File: src/rtl/oven_controller.sv
// Oven cook-cycle controller: validates a start request, preheats to the
// latched target, bakes for a tick-counted duration, then waits for ack.
// Optional feature macro: OVEN_TIMEOUT_EN adds a preheat timeout into FAULT.
module oven_controller #(
    parameter int unsigned TICK_DIV      = 50,
    parameter int unsigned MIN_TEMP      = 150,
    parameter int unsigned MAX_TEMP      = 500,
    parameter int unsigned PREHEAT_LIMIT = 600
) (
    input  logic        clk,
    input  logic        rstN,
    input  logic        start,
    input  logic        cancel,
    input  logic        ack,
    input  logic [9:0]  targetTemp,
    input  logic [11:0] bakeTime,
    input  logic [9:0]  currentTemp,
    input  logic        preheated,
    output logic        heat,
    output logic        tempInputDone,
    output logic [2:0]  state,
    output logic [11:0] remaining,
    output logic        done,
    output logic        error
);

    localparam int unsigned TW = 10;
    localparam int unsigned BW = 12;
    localparam int unsigned PW = (TICK_DIV > 1) ? $clog2(TICK_DIV) : 1;

    // Parameter sanity checks at elaboration
    if (TICK_DIV < 2) begin : g_bad_tick_div
        $error("oven_controller: TICK_DIV must be >= 2");
    end
    if (PREHEAT_LIMIT < 1) begin : g_bad_preheat_limit
        $error("oven_controller: PREHEAT_LIMIT must be >= 1");
    end

    typedef enum logic [2:0] {
        S_IDLE    = 3'd0,
        S_PREHEAT = 3'd1,
        S_BAKE    = 3'd2,
        S_DONE    = 3'd3,
        S_FAULT   = 3'd4
    } state_t;

    state_t          r_state;
    logic [TW-1:0]   r_target;
    logic [BW-1:0]   r_bake;
    logic [BW-1:0]   r_remaining;
    logic [PW-1:0]   r_presc;
    logic            r_heat;
    logic            r_tid;
    logic            r_done;
    logic            r_error;

`ifdef OVEN_TIMEOUT_EN
    localparam int unsigned LW = (PREHEAT_LIMIT > 1) ? $clog2(PREHEAT_LIMIT) : 1;
    logic [LW-1:0]   r_tmo;
    logic            w_tmo_last;
    assign w_tmo_last = (r_tmo == LW'(PREHEAT_LIMIT - 1));
`endif

    logic w_start_ok;
    logic w_tick;
    logic w_below;
    logic w_leave;

    assign w_start_ok = (targetTemp >= TW'(MIN_TEMP)) && (targetTemp <= TW'(MAX_TEMP))
                        && (bakeTime != '0);
    assign w_tick     = (r_presc == PW'(TICK_DIV - 1));
    assign w_below    = (currentTemp < r_target);
    // Cancel from any active state, or ack from a terminal state, returns to IDLE
    assign w_leave    = (r_state != S_IDLE) &&
                        (cancel || (((r_state == S_DONE) || (r_state == S_FAULT)) && ack));

    // Controller state machine with registered outputs
    always_ff @(posedge clk) begin
        if (!rstN) begin
            r_state     <= S_IDLE;
            r_target    <= '0;
            r_bake      <= '0;
            r_remaining <= '0;
            r_presc     <= '0;
            r_heat      <= 1'b0;
            r_tid       <= 1'b0;
            r_done      <= 1'b0;
            r_error     <= 1'b0;
`ifdef OVEN_TIMEOUT_EN
            r_tmo       <= '0;
`endif
        end else begin
            r_error <= 1'b0;
            if (w_leave) begin
                r_state     <= S_IDLE;
                r_remaining <= '0;
                r_presc     <= '0;
                r_heat      <= 1'b0;
                r_tid       <= 1'b0;
                r_done      <= 1'b0;
            end else begin
                case (r_state)
                    S_IDLE: begin
                        if (start && !cancel) begin
                            if (w_start_ok) begin
                                r_target <= targetTemp;
                                r_bake   <= bakeTime;
                                r_presc  <= '0;
                                r_heat   <= (currentTemp < targetTemp);
                                r_tid    <= 1'b1;
                                r_state  <= S_PREHEAT;
`ifdef OVEN_TIMEOUT_EN
                                r_tmo    <= '0;
`endif
                            end else begin
                                r_error <= 1'b1;
                            end
                        end
                    end
                    S_PREHEAT: begin
                        r_heat <= w_below;
                        if (preheated) begin
                            r_remaining <= r_bake;
                            r_presc     <= '0;
                            r_state     <= S_BAKE;
                        end
`ifdef OVEN_TIMEOUT_EN
                        else if (w_tick) begin
                            r_presc <= '0;
                            if (w_tmo_last) begin
                                r_heat  <= 1'b0;
                                r_state <= S_FAULT;
                            end else begin
                                r_tmo <= r_tmo + LW'(1);
                            end
                        end else begin
                            r_presc <= r_presc + PW'(1);
                        end
`endif
                    end
                    S_BAKE: begin
                        if (w_tick) begin
                            r_presc <= '0;
                            if (r_remaining == BW'(1)) begin
                                r_remaining <= '0;
                                r_heat      <= 1'b0;
                                r_done      <= 1'b1;
                                r_state     <= S_DONE;
                            end else begin
                                r_remaining <= r_remaining - BW'(1);
                                r_heat      <= w_below;
                            end
                        end else begin
                            r_presc <= r_presc + PW'(1);
                            r_heat  <= w_below;
                        end
                    end
                    S_DONE, S_FAULT: begin
                        r_heat <= 1'b0;
                    end
                    default: begin
                        r_state     <= S_IDLE;
                        r_remaining <= '0;
                        r_heat      <= 1'b0;
                        r_tid       <= 1'b0;
                        r_done      <= 1'b0;
                    end
                endcase
            end
        end
    end

    assign state         = r_state;
    assign heat          = r_heat;
    assign tempInputDone = r_tid;
    assign remaining     = r_remaining;
    assign done          = r_done;
    assign error         = r_error;

endmodule

File: config.mk
export PLATFORM = asap7
export DESIGN_NAME = oven_controller
export DESIGN_NICKNAME = d
export VERILOG_FILES = /design/src/rtl/oven_controller.sv
export SDC_FILE = /design/constraint.sdc
export NUM_CORES = 1
export LEC_CHECK = 0
export ABC_CLOCK_PERIOD_IN_PS = 338
export BUFFER_PORTS_ARGS = -buffer_cell BUFx2_ASAP7_75t_R
export CAP_MARGIN = 40
export CORE_MARGIN = 1
export CORE_UTILIZATION = 30
export CORNER = BC
export CTS_BUF_LIST = BUFx4_ASAP7_75t_R
export DETAILED_ROUTE_END_ITERATION = 8
export GPL_TIMING_DRIVEN = 1
export PLACE_DENSITY_LB_ADDON = 0.12
export SLEW_MARGIN = 25
export SYNTH_ARGS = -nofsm -noshare
export SYNTH_HDL_FRONTEND = slang
export SYNTH_SLANG_ARGS = --single-unit
File: constraint.sdc
# times in ps, capacitances in fF
create_clock -name clk -period 338 [get_ports clk]
set_clock_uncertainty 15 [all_clocks]
set_input_delay 67.6 -clock clk [delete_from_list [all_inputs] [get_ports clk]]
set_output_delay 67.6 -clock clk [all_outputs]
set_load 2 [all_outputs]
==> impl_metrics.csv, run 1 <==
group,metric,value,unit
logic_synthesis,yosys_most_used_dff,"DFFHQNx1",
worst_setup_path,slowest_delay,57,ps
place,dp_hpwl,665.5,um
sta,timing.final.crit_period,238.7,ps
global_route,largest_net_degree_at_the_start_of_global_routing,45,
clock_network,clock_sinks,46,
clock_network,cts_tree,"done",
floorplanning,floorplan.die.height,13.72,um
power,pwr-share-seq,52.0,%
sta,slew_headroom,66.30,%
clock_network,clock_tree.root_cell,"BUFx4",
sta,post-route-period-util,70.63,%
power,clock_group_share_of_total_power,26.5,%
logic_synthesis,synth-warning-count,1,
job,maxcap_violations,0,
worst_setup_path,critical_path_peak_fanout,18,
logic_synthesis,post_synth_inst_count,322,
clock_network,post-cts-setup-buffers,0,
clock_network,cts_buffers,5,
worst_setup_path,critical_path.endpoint_type,"register",
floorplanning,core,135.4,um2
global_route,number_of_global_route_vias_before_repair,2847,
clock_network,post_cts_hold_buffer_count,0,
route,drt_pass1_iterations,4,
global_route,grt_first_pass_wirelength,1402,um
sta,fin_worst_hold_slack,22.76,ps
logic_synthesis,ys_types,40,
route,detail_route.wl_per_cell,1.936,um
route,drt_initial_violations,65,
clock_network,max-clock-path-buffers,2,
global_route,grt.overflow.total,0,
final_layout,final_cell_count_no_fill,454,
place,placement.io_buffers,55,
worst_setup_path,critical_path_class,"reg -> reg",
clock_network,htree_levels,2,
route,antenna_left,0,
clock_network,clk_latency,44,ps
power,share_comb_of_total_power,21.5,%
worst_hold_path,worstHoldPathCells,1,
sta,timing.final.setup_violations,0,
logic_synthesis,synthesis.area,41.19,um2
final_layout,insertedDiodeCount,0,
final_layout,seqCellArea,13.41,um2
sta,timing.final.max_slew_violations,0,
logic_synthesis,mean_area_per_synthesized_cell,0.1279,um2
sta,tightestPinTransition,107.9,ps
floorplanning,pin_count,57,
final_layout,nets,405,
floorplanning,initial_core_util,30.42,%
route,detail_route.vias_per_cell,6.687,
floorplanning,fp.dieArea,188.2,um2
floorplanning,die_x,13.72,um
worst_hold_path,timing.hold.worst.class,"reg -> reg",
worst_hold_path,min-delay-start,"tempInputDone",
sta,max_freq,4189,MHz
logic_synthesis,proportion_of_netlist_area_held_by_the_largest_area_contributor,32.57,%
power,ratio_of_total_power_to_cell_area,9131,nW/um2
worst_setup_path,worstReg2RegEnd,"remaining[7]",
route,drt-total-wl,879,um
logic_synthesis,synth_largest_area_cell,"DFFHQNx1",
sta,rsz0062_at_grt,"false",
final_layout,area_used_by_multi_input_combinational_logic,23.65,um2
place,placedCellCount,446,
power,p_int,0.3012,mW
logic_synthesis,yosys_register_bits,46,
power,switching_share,29.30,%
power,max-vdd-ir-drop,2.389,mV
final_layout,num-fill-cells,696,
worst_setup_path,start_kind,"register",
outcome,outcome,"finished clean",
sta,finalHoldViolCount,0,
logic_synthesis,seq_area_frac_synth,32.57,%
power,power.leakage,28.33,nW
floorplanning,num_rows,43,
place,routabilityCongestion,0.5132,
logic_synthesis,synth_most_common_cell,"DFFHQNx1",
route,route.vias.total,3036,
worst_setup_path,worstPathCellList,"AND2x2, AND3x1, AO21x1, OA21x2, OA21x2",
route,route.detailed.drc,0,
worst_setup_path,r2r_setup_slack,99,ps
final_layout,layout_cell_share_with_drive_strength_beyond_1,41.30,%
global_route,grt_use_total,5.769,%
worst_setup_path,cp.required,360,ps
power,report.power.total,0.4260,mW
logic_synthesis,proportion_of_register_bits_with_asynchronous_set_or_reset_after_synthesis,0,%
logic_synthesis,nets_in_the_synthesized_netlist,360,
worst_setup_path,worst_path_max_delay_cell,"DFFHQNx1",
worst_hold_path,hold-path-endpoint,"tempInputDone",
final_layout,area_delta_synth_final,13.28,%
worst_setup_path,reg2reg_depth,5,
clock_network,clk_pin_slew_worst_paths,22,ps
logic_synthesis,largest_cells_by_area_after_synthesis,"DFFHQNx1 (33%), OA211x2 (9.9%), NAND2x1 (6.8%)",
worst_setup_path,worst_r2r_startpoint,"state[0]",
final_layout,final_core_utilization,34.45,%
worst_setup_path,critPathArrivalTime,261,ps
clock_network,cts.repair.resized,0,
worst_setup_path,crit_top_cell,"OA21x2",
logic_synthesis,synth.top_cells.by_count,"DFFHQNx1 (46), INVx1 (43), OA211x2 (35)",
power,switching_power,0.1248,mW
sta,timing.setup.tns,0,ps
-- placed cells by master, fill, tap and decap left out, types with 2 or more instances in the layout --
cell type	Yosys	layout
AND2x2	14	14
AND3x1	10	10
AND4x1	5	5
AO21x1	20	20
AO221x1	8	8
AO22x1	5	5
AO32x1	3	3
AOI211x1	2	2
AOI21x1	14	14
AOI22x1	3	3
BUFx2	11	55
BUFx3	4	2
BUFx4	0	5
DFFHQNx1	46	46
INVx1	43	43
INVx2	2	3
INVx3	0	2
MAJx2	2	2
NAND2x1	32	32
NOR2x1	5	5
OA211x2	35	35
OA21x2	7	7
OA222x2	2	2
OA22x2	3	3
OA31x2	2	2
OAI21x1	3	3
OAI22x1	3	3
OR2x2	5	5
OR3x1	6	6
OR4x1	4	4
XNOR2x2	10	10
-- sequential cells by signal (all words and copies together), names as in the netlist --
name           cells
done               1
error              1
heat               1
r_bake            12
r_presc            6
r_target          10
remaining         12
state              2
tempInputDone      1
-- cell type report --
class                           instances  share of cell area, %
Clock buffer                            5                  1.094
Timing Repair Buffer                   58                  9.281
Inverter                               45                  4.281
Clock inverter                          3                 0.4375
Multi-Input combinational cell        210                  50.69
Tie cell                                1                0.09375
Sequential cell                        46                  28.75
Tap cell                               86                  5.375
-- power groups by stage --
stage               Sequential [mW]  Clock (mW)  Combinational, mW
global route                  0.222       0.121             0.0964
detailed placement            0.230           0             0.0919
global placement              0.230           0             0.0917
floorplan                     0.229           0             0.0734
finish                        0.222       0.113             0.0914
CTS                           0.222       0.115             0.0922
-- routing by layer --
metal	track usage [%]	up-vias	wire length [um]
M1	-	1232	-
M2	13.11	1642	383
M3	10.99	124	409
M4	2.040	38	54
M5	2.020	0	32
M6	0	0	0
M7	0	-	0
-- worst max path at each step --
| stage | startpoint | end | slack, ps | depth (start not counted) |
|---|---|---|---|---|
| floorplan | targetTemp[7] | r_bake[7] | 96 | 9 |
| global route | state[0] | remaining[7] | 91 | 5 |
| CTS | state[0] | remaining[7] | 97 | 5 |
| global placement | targetTemp[6] | r_bake[5] | 76 | 8 |
| finish | state[0] | remaining[7] | 99 | 5 |
| detailed placement | targetTemp[6] | r_bake[0] | 75 | 8 |
-- through the flow --
step	cell area, um2	worst slack [ps]
floorplan	41.19	96.34
detailed placement	45.94	75.13
global route	46.66	90.84
CTS	46.66	97.47
finish	46.66	99.26
global placement	45.94	76.26
-- kinds of logic (layout without fill, tap and decap cells) --
kind of cell,Yosys count,count (layout),share of synthesized area (%)
and+or+nand+nor,85,85,19.50
xor gates and xnor gates,10,10,3.894
AOI/OAI and AO/OA,113,113,33.38
other,1,1,0.1062
DFF,46,46,32.57
adders and majority gates,2,2,0.6372
buffers and inverters,65,111,9.912
-- critical path, delay by kind of cell, from the launching register on --
kind	cells	cell delay [ps]
AOI/OAI and AO/OA	3	95
DFF	1	57
and+or+nand+nor	2	61
Note: power is estimated with default switching activity, not from simulation.
==> run 2: changes to the inputs <==
--- a/config.mk
+++ b/config.mk
@@ -5,7 +5,8 @@
 export SDC_FILE = /design/constraint.sdc
 export NUM_CORES = 1
 export LEC_CHECK = 0
-export ABC_CLOCK_PERIOD_IN_PS = 338
+export ABC_AREA = 1
+export ABC_CLOCK_PERIOD_IN_PS = 240
 export BUFFER_PORTS_ARGS = -buffer_cell BUFx2_ASAP7_75t_R
 export CAP_MARGIN = 40
 export CORE_MARGIN = 1
==> constraint.sdc (replaced) <==
# times in ps, capacitances in fF
create_clock -name clk -period 240 [get_ports clk]
set_clock_uncertainty 15 [all_clocks]
set_input_delay 48 -clock clk [delete_from_list [all_inputs] [get_ports clk]]
set_output_delay 48 -clock clk [all_outputs]
set_load 2 [all_outputs]
==> impl_metrics.csv, run 2 <==
group,metric,value,unit
global_route,grt_first_pass_wirelength,1659,um
power,report.power.total,1.056,mW
worst_setup_path,critical_path_class,"reg -> reg",
job,maxcap_violations,0,
route,drt-total-wl,1022,um
final_layout,num-fill-cells,858,
route,detail_route.wl_per_cell,1.706,um
sta,tightestPinTransition,72.24,ps
worst_setup_path,worstReg2RegEnd,"remaining[6]",
global_route,grt.overflow.total,0,
clock_network,cts_buffers,5,
sta,timing.final.setup_violations,0,
final_layout,area_delta_synth_final,15.84,%
sta,timing.final.max_slew_violations,0,
route,m3WireLength,496,um
logic_synthesis,ys_types,32,
clock_network,clk_pin_slew_worst_paths,20,ps
route,wl_m4,57,um
logic_synthesis,proportion_of_netlist_area_held_by_the_largest_area_contributor,27.33,%
floorplanning,initial_core_util,30.35,%
route,drt-m2-wl,434,um
route,detail_route.vias_per_cell,5.905,
clock_network,post-cts-setup-buffers,0,
worst_setup_path,cp.required,263,ps
logic_synthesis,yosys_register_bits,46,
final_layout,nets,542,
power,p_int,0.6110,mW
final_layout,insertedDiodeCount,0,
worst_setup_path,start_kind,"register",
logic_synthesis,mean_area_per_synthesized_cell,0.1118,um2
route,route.detailed.drc,0,
global_route,largest_net_degree_at_the_start_of_global_routing,22,
power,share_comb_of_total_power,50.1,%
sta,timing.setup.tns,0,ps
route,antenna_left,0,
route,route.vias.total,3537,
clock_network,clk_latency,45,ps
sta,max_freq,4714,MHz
power,clock_group_share_of_total_power,15.0,%
clock_network,cts.repair.resized,0,
worst_setup_path,worst_r2r_startpoint,"state[1]",
worst_hold_path,timing.hold.worst.class,"in -> reg",
clock_network,cts_tree,"done",
final_layout,layout_cell_share_with_drive_strength_beyond_1,26.53,%
place,placement.io_buffers,55,
logic_synthesis,synth_most_common_cell,"NAND2x1",
final_layout,layout_commonest_cell,"NAND2x1",
logic_synthesis,seq_area_frac_synth,27.33,%
global_route,grt_use_total,6.089,%
logic_synthesis,synthesis.area,49.08,um2
route,drt_initial_violations,24,
route,top_signal_layer_used,"M5",
floorplanning,die_x,14.79,um
logic_synthesis,proportion_of_register_bits_with_asynchronous_set_or_reset_after_synthesis,0,%
clock_network,post_cts_hold_buffer_count,0,
floorplanning,num_rows,47,
logic_synthesis,largest_cells_by_area_after_synthesis,"DFFHQNx1 (27%), NAND2x1 (15%), AOI21x1 (11%)",
power,max-vdd-ir-drop,3.679,mV
final_layout,layout.cells.most_common_list,"NAND2x1 (84), INVx1 (78), BUFx2 (55), AOI21x1 (48), DFFHQNx1 (46)",
worst_hold_path,hold-path-endpoint,"error",
sta,rsz0062_at_grt,"false",
worst_hold_path,worstHoldPathCells,2,
sta,timing.final.crit_period,212.1,ps
outcome,outcome,"finished clean",
clock_network,clock_sinks,46,
power,switching_power,0.4446,mW
logic_synthesis,nets_in_the_synthesized_netlist,477,
logic_synthesis,synth_largest_area_cell,"DFFHQNx1",
logic_synthesis,synth.top_cells.by_count,"NAND2x1 (84), INVx1 (78), AOI21x1 (48)",
clock_network,htree_levels,2,
power,switching_share,42.11,%
floorplanning,floorplan.die.height,14.79,um
worst_setup_path,r2r_setup_slack,28,ps
clock_network,max-clock-path-buffers,2,
sta,slew_headroom,77.43,%
floorplanning,pin_count,57,
logic_synthesis,post_synth_inst_count,439,
worst_setup_path,critPathArrivalTime,235,ps
logic_synthesis,synth-warning-count,1,
floorplanning,core,161.7,um2
sta,finalHoldViolCount,0,
power,ratio_of_total_power_to_cell_area,18570,nW/um2
place,routabilityCongestion,0.5133,
clock_network,clock_tree.root_cell,"BUFx4",
power,pwr-share-seq,34.8,%
route,drt_pass1_iterations,3,
worst_setup_path,reg2reg_depth,8,
power,power.leakage,35.64,nW
worst_setup_path,critical_path_peak_fanout,10,
place,dp_hpwl,822.9,um
worst_setup_path,critical_path.endpoint_type,"register",
logic_synthesis,yosys_most_used_dff,"DFFHQNx1",
sta,post-route-period-util,88.39,%
floorplanning,fp.dieArea,218.7,um2
global_route,number_of_global_route_vias_before_repair,3541,
sta,fin_worst_hold_slack,2.329,ps
worst_hold_path,min-delay-start,"rstN",
## run 2: cell types whose count changed in the layout (fill, tap and decap cells not counted), sizes merged, moves of 9 or more
cell   delta
AO221     -9
AOI21    +34
BUF      +14
INV      +37
NAND2    +54
NOR2     +43
OA21     +19
OA211    -35
OAI21    +19
XNOR2    -10
## run 2: logic make-up (layout without fill, tap and decap cells)
family	Yosys count	in the layout	share of synthesized area (%)
xor gates and xnor gates	5	5	1.634
and+or+nand+nor	162	162	31.25
DFF	46	46	27.33
AOI/OAI and AO/OA	127	127	28.91
adders and majority gates	2	2	0.5348
buffers and inverters	96	162	10.25
other	1	1	0.08913
## run 2: worst max-delay path, cell delays in order, from the launching register on
cell and delay (ps):
DFFHQNx1 52, BUFx3 22, NOR2x2 11, NOR2x2 11, AO21x1 21, NOR2x2 17, BUFx6f 19, OA21x2 18
OA21x2 15
## run 2: final cells by class
type	count	area, um2	area share, %
clock buffers	5	0.5103	0.8977
clock inverters	3	0.1895	0.3334
inverters	82	3.689	6.489
multi-input cells	296	30.59	53.81
flip-flops and latches	46	13.41	23.60
well taps	94	2.741	4.822
tie cells	1	0.04374	0.07694
repair buffers	72	5.672	9.977
## run 2: metrics by stage
step,instance area [um2],util (%),instances,setup slack [ps]
after floorplan,49.08,-,439,29.89
after global placement,56.15,34.72,591,12.60
after detailed placement,56.15,34.72,591,11.51
after CTS,56.85,35.15,599,28.27
after global routing,56.85,35.15,599,18.28
final,56.85,35.15,599,27.86
## run 2: power groups by stage
stage | registers (mW) | clock network [mW] | logic, mW
detailed placement | 0.380 | 0 | 0.534
floorplan | 0.377 | 0 | 0.427
CTS | 0.368 | 0.164 | 0.536
finish | 0.367 | 0.159 | 0.529
global route | 0.369 | 0.174 | 0.557
global placement | 0.380 | 0 | 0.533
## run 2: how the worst max path moves through the flow
stage                        startpoint  cells after the start            to
after global routing           state[1]                      8  remaining[9]
final                          state[1]                      8  remaining[6]
after global placement    targetTemp[4]                     10     r_bake[4]
after CTS                      state[1]                      8  remaining[6]
after floorplan                state[1]                      8  remaining[2]
after detailed placement  targetTemp[4]                     10     r_bake[4]
## run 2: metal layers
| layer | GRT usage (%) | up-vias |
|---|---|---|
| M3 | 12.13 | 117 |
| M6 | 0 | 0 |
| M4 | 2.215 | 39 |
| M7 | 0 | - |
| M1 | - | 1514 |
| M5 | 1.672 | 0 |
| M2 | 13.55 | 1867 |
